==> src/rtl/m_condcode_ser.sv <==
// m_condcode_ser: slice-serial compare producing RISC-V less-than, equality and branch-taken flags.
module m_condcode_ser #(
  parameter int WIDTH = 32,
  parameter int SLICE = 8
) (
  input  logic             clk,
  input  logic             rst,
  input  logic             start,
  input  logic [2:0]       func3,
  input  logic [WIDTH-1:0] a,
  input  logic [WIDTH-1:0] b,
  input  logic             hold,
  output logic             busy,
  output logic             done,
  output logic             raluF,
  output logic             req,
  output logic             is_brcond
);
  localparam int NS = WIDTH / SLICE;
  localparam int CW = NS > 1 ? $clog2(NS) : 1;
  typedef enum logic [1:0] {IDLE, RUN, DONE} state_t;
  state_t state, state_n;
  logic [CW-1:0] cnt;
  logic carry, eqacc, valid;
  logic [2:0] f3;
  logic [WIDTH-1:0] a_r, b_r;
  logic [SLICE-1:0] a_s, b_s;
  logic accept, step, last, carry_n, eq_n, ult, slt, lt_n;
  assign accept = start && state != RUN;
  assign step = state == RUN && !hold;
  assign last = cnt == CW'(NS - 1);
  assign a_s = a_r[int'(cnt) * SLICE +: SLICE];
  assign b_s = b_r[int'(cnt) * SLICE +: SLICE];
  // carry out of a + ~b + carry: set when a > b, or a == b and carry-in set
  assign carry_n = (a_s > b_s) | ((a_s == b_s) & carry);
  assign eq_n = eqacc & (a_s == b_s);
  assign ult = ~carry_n;
  assign slt = (a_r[WIDTH-1] & ~b_r[WIDTH-1]) | (~(a_r[WIDTH-1] ^ b_r[WIDTH-1]) & ~carry_n);
  assign lt_n = (f3[2] | f3[1]) & ((f3[2] ? f3[1] : f3[0]) ? ult : slt);
  assign busy = state == RUN;
  assign done = state == DONE;
  assign is_brcond = valid & (f3[2] ? raluF ^ f3[0] : ~f3[1] & (req ^ f3[0]));
  always_comb begin
    state_n = accept ? RUN : state == DONE ? IDLE : (step && last) ? DONE : state;
  end
  always_ff @(posedge clk) begin
    if (rst) state <= IDLE;
    else state <= state_n;
  end
  always_ff @(posedge clk) begin
    if (rst) begin
      cnt <= '0;
      carry <= 1'b1;
      eqacc <= 1'b1;
      valid <= 1'b0;
      raluF <= 1'b0;
      req <= 1'b0;
      f3 <= 3'b000;
    end else if (accept) begin
      a_r <= a;
      b_r <= b;
      f3 <= func3;
      cnt <= '0;
      carry <= 1'b1;
      eqacc <= 1'b1;
      valid <= 1'b0;
    end else if (step) begin
      cnt <= cnt + 1'b1;
      carry <= carry_n;
      eqacc <= eq_n;
      if (last) begin
        raluF <= lt_n;
        req <= eq_n;
        valid <= 1'b1;
      end
    end
  end
endmodule

==> config.mk <==
export PLATFORM = ihp-sg13g2
export DESIGN_NAME = m_condcode_ser
export DESIGN_NICKNAME = d
export VERILOG_FILES = /design/src/rtl/m_condcode_ser.sv
export SDC_FILE = /design/constraint.sdc
export NUM_CORES = 1
export LEC_CHECK = 0
export BUFFER_PORTS_ARGS = -buffer_cell sg13g2_buf_1
export CORE_AREA = 18 18 125 128
export DETAILED_ROUTE_END_ITERATION = 10
export DIE_AREA = 0 0 143 146
export GPL_TIMING_DRIVEN = 1
export PLACE_DENSITY = 0.94
export RECOVER_POWER = 100
export SLEW_MARGIN = 30
export SYNTH_ARGS = -nofsm -noshare
export SYNTH_HDL_FRONTEND = slang
export SYNTH_SLANG_ARGS = --single-unit
export TNS_END_PERCENT = 5
==> constraint.sdc <==
create_clock -name clk -period 4.5 [get_ports clk]
set_input_delay 0.9 -clock clk [delete_from_list [all_inputs] [get_ports clk]]
set_output_delay 0.9 -clock clk [all_outputs]
set_load 0.01 [all_outputs]
==> impl_metrics.csv, run 1 <==
group,metric,value,unit
clocking,cts_hold_buf,0,
timing,skew,0.00375,ns
global_routing,grt_pass1_wl,17400,um
floorplanning,coreArea,0.0113,mm^2
critical_path,end_kind,"flip-flop",
floorplanning,dieArea,0.0209,mm^2
status,status,"complete, but fails checks",
critical_path,cp_data_required_time,4.71,ns
timing,setup_viol,0,
synth,syn_inst,259,
placement,dpl.hpwl,9060,um
pwr,power_per_cell_area,225,mW/mm^2
critical_path,cp-start-kind,"input pin",
synth,ys_ff_latch,76,
global_routing,gr-usage-all-layers,7.76,%
hold_path,hold_depth,1,
critical_path,rr_startpoint,"cnt[0]$_SDFFE_PP0P_",
layout,fin_nets,502,
timing,finalHoldViolations,0,
synth,ys_seq_area_share,56.6,%
floorplanning,start_util,58.3,%
clocking,cts_buffers,17,
layout,mostFrequentLayoutCells,"buf_1, dfrbpq_1, tiehi",
placement,port_buffers,75,
timing,period_minus_slack,2.10,ns
floorplanning,nWellTaps,0,
pwr,peakVddDrop,4.56,mV
synth,avgSynthCellArea,25.4,um^2
global_routing,grt-ovfl-total,0,
layout,diodes,0,
clocking,cts_resized,0,
floorplanning,die_y,146,um
clocking,clk_pin_slew_worst_paths,0.03,ns
timing,maxSlewViolCount,0,
layout,drive_gt1_share,4.85,%
floorplanning,die_x,143,um
floorplanning,rows,28,
critical_path,r2r_cells,9,
timing,drv_fanout,1,
placement,placed_area,0.00757,mm^2
hold_path,min_path_type,"reg -> reg",
clocking,cts_setup_buffers,0,
pwr,internal_power,1480,uW
clocking,cts.sinks,76,
timing,fmax,0.476,GHz
routing,drt_iter0_drc,87,
timing,rsz0062_at_grt,"no",
critical_path,rrSetupSlack,2.42,ns
flow_run,maxCapViolCount,0,
clocking,htreeDepth,4,
critical_path,cp_max_fo,8,
clocking,root_buffer,"buf_4",
pwr,finalPower,1800,uW
pwr,power.share.clock,24.7,%
timing,setup-tns-final,0,ns
critical_path,critPathLaunch,"start",
routing,wl,11200,um
global_routing,grt_pass1_vias,2564,
pwr,p_switching,318,uW
pwr,p_sw_share,17.7,%
pwr,pwr-share-comb,13.4,%
global_routing,grt_max_degree,17,
clocking,clkLatencyLatePin,0.33,ns
status,failed_checks,"max-fanout violations",
critical_path,arrival,2.31,ns
clocking,cts_tree,"done",
synth,synth_cell_type_count,31,
routing,first_pass_iters,4,
timing,tightest_slew,0.352,ns
placement,gp_congestion,0.524,
pwr,leakagePower,0.253,uW
critical_path,critical_path_class,"in -> reg",
floorplanning,num_io_pins,76,
synth,yosysWarnings,1,
layout,fillerInstances,503,
clocking,cts.path.max_buffers,2,
routing,post_drt_via_cell_ratio,5.40,
global_routing,antenna_found_initial,0,
critical_path,rr_endpoint,"raluF$_SDFFE_PP0P_",
routing,num_vias,2337,
pwr,pwr-share-seq,61.9,%
layout,layout-area-overhead-vs-synth,21.4,%
routing,ant_nets,0,
layout,design_area,0.00798,mm^2
layout,final_common_cell,"buf_1",
synth,syn_area,0.00657,mm^2
hold_path,min_to,"b_r[8]$_DFFE_PP_",
routing,drc,0,
timing,slew_headroom,86.0,%
hold_path,min_from,"b_r[8]$_DFFE_PP_",
routing,detail_route.wl_per_cell,25.8,um
timing,finalCritPeriodShare,46.6,%
sequential cells by signal (all words and copies together), names as in the netlist, 2 cells and up:
name / count
a_r: 32
b_r: 32
f3: 3
cnt: 2
state: 2
power groups by stage:
stage	combinational [uW]	clock, uW	sequential (uW)
floorplan	196	0	1100
global placement	228	0	1120
detailed placement	237	0	1120
CTS	239	451	1110
global route	263	481	1120
finish	240	443	1110
worst max-delay path: stages:
cell and delay, ns:
buf_1 0.06, nand2_1 0.07, nor2_1 0.29, buf_1 0.26, buf_1 0.25, buf_1 0.26, mux2_1 0.22
area by class of cell:
| class | instances | area (um^2) | share of cell area (%) |
|---|---|---|---|
| inverter | 10 | 56.2 | 0.705 |
| timing repair buffer | 89 | 646 | 8.09 |
| clock buffer | 17 | 392 | 4.91 |
| tie | 76 | 552 | 6.91 |
| clock inverter | 4 | 21.8 | 0.273 |
| sequential | 76 | 3720 | 46.6 |
| multi-input combinational | 161 | 2590 | 32.5 |
layer usage:
layer / vias to the layer above / global-route usage, % / part of all wire, % / routed length [um]
Metal5: - / 0 / 0 / 0
Metal4: 0 / 0 / 1.9 / 214
Metal3: 37 / 10.7 / 38 / 4200
Metal2: 1015 / 21.3 / 61 / 6770
Metal1: 1285 / - / - / -
through the flow:
step                      worst slack (ns)  utilization [%]  std cells  hold slack (ns)
after floorplan                       2.66                -        334            0.270
after global placement                2.18             67.1        412            0.296
after detailed placement              2.08             67.1        412            0.311
after CTS                             2.41             70.8        433            0.320
after global routing                  2.27             70.8        433            0.331
final                                 2.40             70.8        433            0.317
how the worst max path moves through the flow:
stage	to	slack (ns)	cells past startpoint
floorplan	b_r[10]$_DFFE_PP_	2.66	5
global placement	a_r[26]$_DFFE_PP_	2.18	7
detailed placement	a_r[2]$_DFFE_PP_	2.08	7
CTS	a_r[2]$_DFFE_PP_	2.41	7
global route	raluF$_SDFFE_PP0P_	2.27	9
finish	a_r[2]$_DFFE_PP_	2.40	7
cells in the mapped netlist, drive strengths merged:
master / instances / area share (%)
a21o: 1 / 0.19
a21oi: 7 / 0.97
a22oi: 7 / 1.2
and4: 1 / 0.22
buf: 11 / 3.0
dfrbpq: 76 / 57
inv: 10 / 0.86
mux2: 64 / 18
mux4: 16 / 9.3
nand2: 11 / 1.2
nand2b: 8 / 1.2
nand3: 3 / 0.41
nand3b: 3 / 0.58
nand4: 1 / 0.17
nor2: 8 / 0.94
nor2b: 6 / 0.83
nor3: 2 / 0.28
nor4: 1 / 0.17
o21ai: 7 / 0.97
or2: 1 / 0.14
or3: 2 / 0.41
or4: 2 / 0.44
tiehi: 1 / 0.11
xnor2: 7 / 1.5
xor2: 3 / 0.66
kinds of logic after synthesis:
group,after synthesis,share of synthesized area [%]
other,1,0.110
flip-flops,76,56.6
XOR/XNOR,10,2.21
AO/OA/AOI/OAI,22,3.28
multiplexers,80,26.9
buffers and inverters,21,3.84
AND/OR/NAND/NOR,49,6.98
Note: power is estimated with default switching activity, not from simulation.
==> run 2: changes to the inputs <==
--- a/config.mk
+++ b/config.mk
@@ -5,12 +5,13 @@
 export SDC_FILE = /design/constraint.sdc
 export NUM_CORES = 1
 export LEC_CHECK = 0
+export ABC_AREA = 1
 export BUFFER_PORTS_ARGS = -buffer_cell sg13g2_buf_1
-export CORE_AREA = 18 18 125 128
+export CORE_AREA = 18 18 137 140
 export DETAILED_ROUTE_END_ITERATION = 10
-export DIE_AREA = 0 0 143 146
+export DIE_AREA = 0 0 155 158
 export GPL_TIMING_DRIVEN = 1
-export PLACE_DENSITY = 0.94
+export PLACE_DENSITY = 0.85
 export RECOVER_POWER = 100
 export SLEW_MARGIN = 30
 export SYNTH_ARGS = -nofsm -noshare
==> constraint.sdc (replaced) <==
create_clock -name clk -period 1.75 [get_ports clk]
set_input_delay 0.35 -clock clk [delete_from_list [all_inputs] [get_ports clk]]
set_output_delay 0.35 -clock clk [all_outputs]
set_load 0.01 [all_outputs]
==> impl_metrics.csv, run 2 <==
group,metric,value,unit
routing,drt_iter0_drc,145,
clocking,htreeDepth,4,
critical_path,arrival,1.80,ns
routing,wl_metal2,6800,um
global_routing,grt-ovfl-total,0,
clocking,cts_tree,"done",
critical_path,critPathBufInv,2,
pwr,power_per_cell_area,548,mW/mm^2
synth,yosysWarnings,1,
timing,rsz0062_at_grt,"no",
routing,drc,0,
critical_path,cpMostUsedCell,"nand2_1",
layout,fin_nets,644,
global_routing,antenna_found_initial,0,
timing,skew,0.00351,ns
synth,syn_inst,391,
timing,whs,0.178,ns
layout,design_area,0.00841,mm^2
synth,ys_seq_area_share,53.7,%
synth,synth_top_area_share,53.7,%
floorplanning,num_io_pins,76,
status,failed_checks,"max-fanout violations",
global_routing,grt_pass1_vias,3192,
critical_path,end_kind,"flip-flop",
routing,ant_nets,0,
routing,first_pass_iters,4,
routing,num_vias,2993,
global_routing,grt_max_degree,17,
timing,setup_viol,0,
timing,setup-tns-final,0,ns
layout,final_common_cell,"buf_1",
floorplanning,die_x,155,um
timing,maxSlewViolCount,0,
placement,port_buffers,75,
clocking,clkLatencyLatePin,0.34,ns
critical_path,cp_slowest_cell,"dfrbpq_2",
placement,dpl.hpwl,10200,um
synth,avgSynthCellArea,17.7,um^2
clocking,cts_hold_buf,0,
synth,ys_ff_latch,76,
clocking,cts_buffers,17,
critical_path,critical_path_class,"reg -> reg",
synth,synth.area.top_cells,"dfrbpq_1, mux2_1, nand2_1",
critical_path,cpLargestDelayFamily,"simple AND/OR/NAND/NOR gates",
timing,finalHoldViolations,0,
synth,yosys.area.top_type,"dfrbpq_1",
routing,metal3_length,5610,um
floorplanning,nWellTaps,0,
layout,stdcell_count,575,
floorplanning,start_util,48.3,%
critical_path,critPathLaunch,"cnt[0]$_SDFFE_PP0P_",
global_routing,gr-usage-all-layers,7.47,%
clocking,root_buffer,"buf_4",
status,status,"complete, but fails checks",
synth,syn_area,0.00693,mm^2
timing,drv_fanout,1,
synth,yosys-top-cells-count,"dfrbpq_1, nand2_1, nor2_1",
clocking,cts.sinks,76,
floorplanning,rows,32,
pwr,leakagePower,0.413,uW
placement,gp_congestion,0.491,
placement,place_inst,553,
clocking,clk_pin_slew_worst_paths,0.03,ns
synth,dominantRegCellSynth,"dfrbpq_1",
timing,fmax,0.630,GHz
routing,post_drt_via_cell_ratio,5.21,
layout,drive_gt1_share,8.00,%
placement,placed_area,0.00798,mm^2
timing,tightest_slew,0.240,ns
critical_path,rr_startpoint,"cnt[0]$_SDFFE_PP0P_",
clocking,cts.path.max_buffers,2,
routing,wl,12600,um
routing,top_layer,"Metal5",
layout,multi_input_area,0.00273,mm^2
critical_path,cp-start-kind,"flip-flop",
hold_path,min_path_type,"in -> reg",
layout,fillerInstances,768,
floorplanning,die_y,158,um
layout,mostFrequentLayoutCells,"buf_1, tiehi, dfrbpq_1",
floorplanning,coreArea,0.0143,mm^2
synth,synth_cell_type_count,30,
synth,synth.most_common_cell,"dfrbpq_1",
layout,layout-area-overhead-vs-synth,21.4,%
flow_run,maxCapViolCount,0,
pwr,peakVddDrop,6.50,mV
critical_path,cp_max_fo,7,
hold_path,min_from,"func3[0]",
critical_path,crit_chain,"buf_2, buf_1, nor2_1, nor2_1, nand2_1, nand2_1, nand2_1, nand2_1, nand2_1, nand2_1, nand2_1, nand2_1, nand2_1, nand2_1, nand2_1, nand2_1, nand2_2, nand2_2, nand2_2, a21oi_2",
routing,detail_route.wl_per_cell,22.0,um
timing,finalCritPeriodShare,90.7,%
routing,dr_wl_metal4,227,um
layout,regArea,0.00373,mm^2
floorplanning,dieArea,0.0245,mm^2
global_routing,grt_pass1_wl,19900,um
critical_path,cp_data_required_time,1.96,ns
layout,top_regs,"a_r (32), b_r (32), f3 (3)",
timing,slew_headroom,90.4,%
timing,period_minus_slack,1.59,ns
layout,diodes,0,
critical_path,max_stage_delay,0.26,ns
## run 2: layout make-up
| cell class | count | share of cell area (%) |
|---|---|---|
| clock buffer | 17 | 4.66 |
| clock inverter | 4 | 0.259 |
| inverter | 35 | 2.65 |
| multi-input combinational | 264 | 32.5 |
| sequential | 76 | 44.3 |
| tie | 76 | 6.56 |
| timing repair buffer | 103 | 9.10 |
## run 2: kinds of logic (layout without fill, tap and decap cells)
group,after synthesis,count (layout),synth area share (%)
AO/OA/AOI/OAI,43,43,6.05
XOR/XNOR,2,2,0.419
buffers and inverters,50,159,6.70
flip-flops,76,76,53.7
multiplexers,50,50,13.1
other,1,76,0.105
AND/OR/NAND/NOR,169,169,19.9
## run 2: what timing repair did
action	in CTS	in global routing
resized for setup	0	3
setup buffers	0	1
setup endpoints to repair	0	3
## run 2: final timing paths
check                       endpoint  slack (ns)  depth (start not counted)
setup / recovery  raluF$_SDFFE_PP0P_        0.16                         20
hold / removal    f3[0]$_SDFFE_PP0P_        0.18                          3
setup reg to reg  raluF$_SDFFE_PP0P_        0.16                         20
hold reg to reg   eqacc$_SDFFE_PP1P_        0.30                          2
## run 2: power by group
group | switching [uW] | internal (uW)
combinational | 293 | 317
sequential | 119 | 2730
clock | 455 | 695
## run 2: worst reg2reg max path: cells and delay by family, from the launching register on
family                 cells  stage delay (ns)
flip-flops                 1             0.26
AND/OR/NAND/NOR           17             0.90
AO/OA/AOI/OAI              1             0.05
buffers and inverters      2             0.28
## run 2: routing by layer
layer	track usage (%)	vias up
Metal5	0	-
Metal4	0.173	2
Metal3	11.5	56
Metal2	19.2	1309
Metal1	-	1626
## run 2: per-stage QoR
stage / setup WS, ns / utilization, % / total power [uW]
finish: 0.163 / 58.7 / 4610
global route: 0.0365 / 58.7 / 4810
CTS: 0.0512 / 58.5 / 4640
detailed placement: 0.0774 / 55.7 / 3480
global placement: 0.111 / 55.7 / 3450
floorplan: 0.459 / - / 3310
==> run 3: changes to the inputs <==
--- a/config.mk
+++ b/config.mk
@@ -7,11 +7,11 @@
 export LEC_CHECK = 0
 export ABC_AREA = 1
 export BUFFER_PORTS_ARGS = -buffer_cell sg13g2_buf_1
-export CORE_AREA = 18 18 137 140
+export CORE_AREA = 18 18 131 134
 export DETAILED_ROUTE_END_ITERATION = 10
-export DIE_AREA = 0 0 155 158
+export DIE_AREA = 0 0 149 152
 export GPL_TIMING_DRIVEN = 1
-export PLACE_DENSITY = 0.85
+export PLACE_DENSITY = 0.89
 export RECOVER_POWER = 100
 export SLEW_MARGIN = 30
 export SYNTH_ARGS = -nofsm -noshare
==> constraint.sdc (replaced) <==
create_clock -name clk -period 1.63 [get_ports clk]
set_input_delay 0.326 -clock clk [delete_from_list [all_inputs] [get_ports clk]]
set_output_delay 0.326 -clock clk [all_outputs]
set_load 0.01 [all_outputs]
==> impl_metrics.csv, run 3 (synthesis gave the netlist of run 2 again) <==
group,metric,value,unit
routing,top_layer,"Metal4",
timing,period_minus_slack,1.55,ns
hold_path,min_path_type,"in -> reg",
critical_path,cp_slowest_cell,"dfrbpq_2",
pwr,peakVddDrop,5.05,mV
layout,drive_gt1_share,8.48,%
routing,wl_metal2,7370,um
floorplanning,nWellTaps,0,
critical_path,max_stage_delay,0.22,ns
global_routing,grt_pass1_vias,3120,
timing,tightest_slew,0.231,ns
floorplanning,die_y,152,um
clocking,cts.sinks,76,
floorplanning,coreArea,0.0127,mm^2
timing,setup_viol,0,
routing,dr_wl_metal4,447,um
routing,metal3_length,5260,um
status,failed_checks,"max-fanout violations",
clocking,cts_tree,"done",
placement,gp_congestion,0.513,
global_routing,gr-usage-all-layers,8.26,%
critical_path,critical_path_class,"reg -> reg",
floorplanning,dieArea,0.0226,mm^2
critical_path,crit_chain,"buf_8, nor2_2, buf_1, a22oi_1, o21ai_1, nor2_1, nor2b_2, nand2_1, nor2b_2, nand3b_1, nand2_2, nand2_2, nand2_2, nand2_2, a21oi_2",
clocking,clkLatencyLatePin,0.34,ns
timing,drv_fanout,1,
pwr,power_per_cell_area,587,mW/mm^2
layout,final_common_cell,"buf_1",
layout,mostFrequentLayoutCells,"buf_1, tiehi, dfrbpq_1",
placement,pre_cts_slack,0.0158,ns
critical_path,critPathBufInv,2,
routing,wl,13100,um
layout,top_regs,"a_r (32), b_r (32), f3 (3)",
global_routing,grt_pass1_wl,20700,um
placement,port_buffers,75,
critical_path,cpLargestDelayFamily,"simple AND/OR/NAND/NOR gates",
global_routing,grt_max_degree,17,
timing,maxSlewViolCount,0,
timing,fmax,0.647,GHz
layout,layout-area-overhead-vs-synth,22.0,%
layout,final_core_util,66.4,%
flow_run,maxCapViolCount,0,
clocking,cts.path.max_buffers,2,
critical_path,cp_max_fo,8,
timing,finalCritPeriodShare,94.9,%
routing,num_vias,3038,
status,status,"complete, but fails checks",
critical_path,cp-start-kind,"flip-flop",
critical_path,end_kind,"flip-flop",
clocking,clk_pin_slew_worst_paths,0.03,ns
placement,dpl.hpwl,10600,um
floorplanning,num_io_pins,76,
routing,detail_route.wl_per_cell,22.6,um
timing,setup-tns-final,0,ns
global_routing,grt-ovfl-total,0,
floorplanning,rows,30,
pwr,finalPower,4960,uW
routing,ant_nets,0,
layout,diodes,0,
timing,rsz0062_at_grt,"no",
clocking,cts_buffers,17,
timing,slew_headroom,90.8,%
clocking,root_buffer,"buf_4",
clocking,htreeDepth,4,
pwr,leakagePower,0.314,uW
global_routing,antenna_found_initial,0,
routing,first_pass_iters,4,
timing,finalHoldViolations,0,
floorplanning,start_util,54.4,%
critical_path,cp_data_required_time,1.85,ns
clocking,cts_hold_buf,0,
floorplanning,die_x,149,um
routing,drt_iter0_drc,215,
layout,fin_nets,647,
critical_path,cpMostUsedCell,"nand2_2",
routing,drc,0,
routing,post_drt_via_cell_ratio,5.26,
timing,setup_slack,0.0836,ns
timing,skew,0.00844,ns
critical_path,arrival,1.77,ns
[run 3: cell types whose count changed in the layout (fill, tap and decap cells not counted), sizes merged]
cell and change:
buf +3
[run 3: stage by stage]
step                std cells  cell area (um^2)  hold WS (ns)
global placement          555              8010         0.287
detailed placement        555              8010         0.295
global route              578              8460         0.124
finish                    578              8460         0.153
CTS                       578              8460         0.138
floorplan                 466              7480         0.276
[run 3: layout make-up]
class / instances / area, um^2
clock inverters: 4 / 21.8
clock buffers: 17 / 392
flip-flops and latches: 76 / 3730
fillers: 630 / 4280
inverters: 35 / 223
repair buffers: 106 / 806
tie cells: 76 / 552
multi-input cells: 264 / 2740
[run 3: path summary, 6_finish.rpt]
kind | endpoint | startpoint | cells past startpoint | slack (ns)
max | raluF$_SDFFE_PP0P_ | cnt[0]$_SDFFE_PP0P_ | 15 | 0.08
min | a_r[18]$_DFFE_PP_ | a[18] | 3 | 0.15
max reg2reg | raluF$_SDFFE_PP0P_ | cnt[0]$_SDFFE_PP0P_ | 15 | 0.08
min reg2reg | a_r[18]$_DFFE_PP_ | a_r[18]$_DFFE_PP_ | 2 | 0.30
[run 3: worst min-delay path, stage by stage]
cell and delay, ns:
buf_1 0.05, nand2_1 0.04, o21ai_1 0.04
[run 3: routing by layer]
metal | vias to the layer above | global-route usage, %
Metal5 | - | 0
Metal4 | 0 | 0.0793
Metal3 | 94 | 11.9
Metal2 | 1313 | 22.1
Metal1 | 1631 | -
[run 3: power by group]
group / internal (uW) / total, uW / switching [uW]
combinational: 345 / 676 / 331
clock: 747 / 1220 / 473
sequential: 2930 / 3060 / 131
[run 3: timing repair]
action,CTS,global route
endpoints found under the setup margin,1,1
setup buffers,2,0
gates resized for setup,0,2
pin swaps,1,0
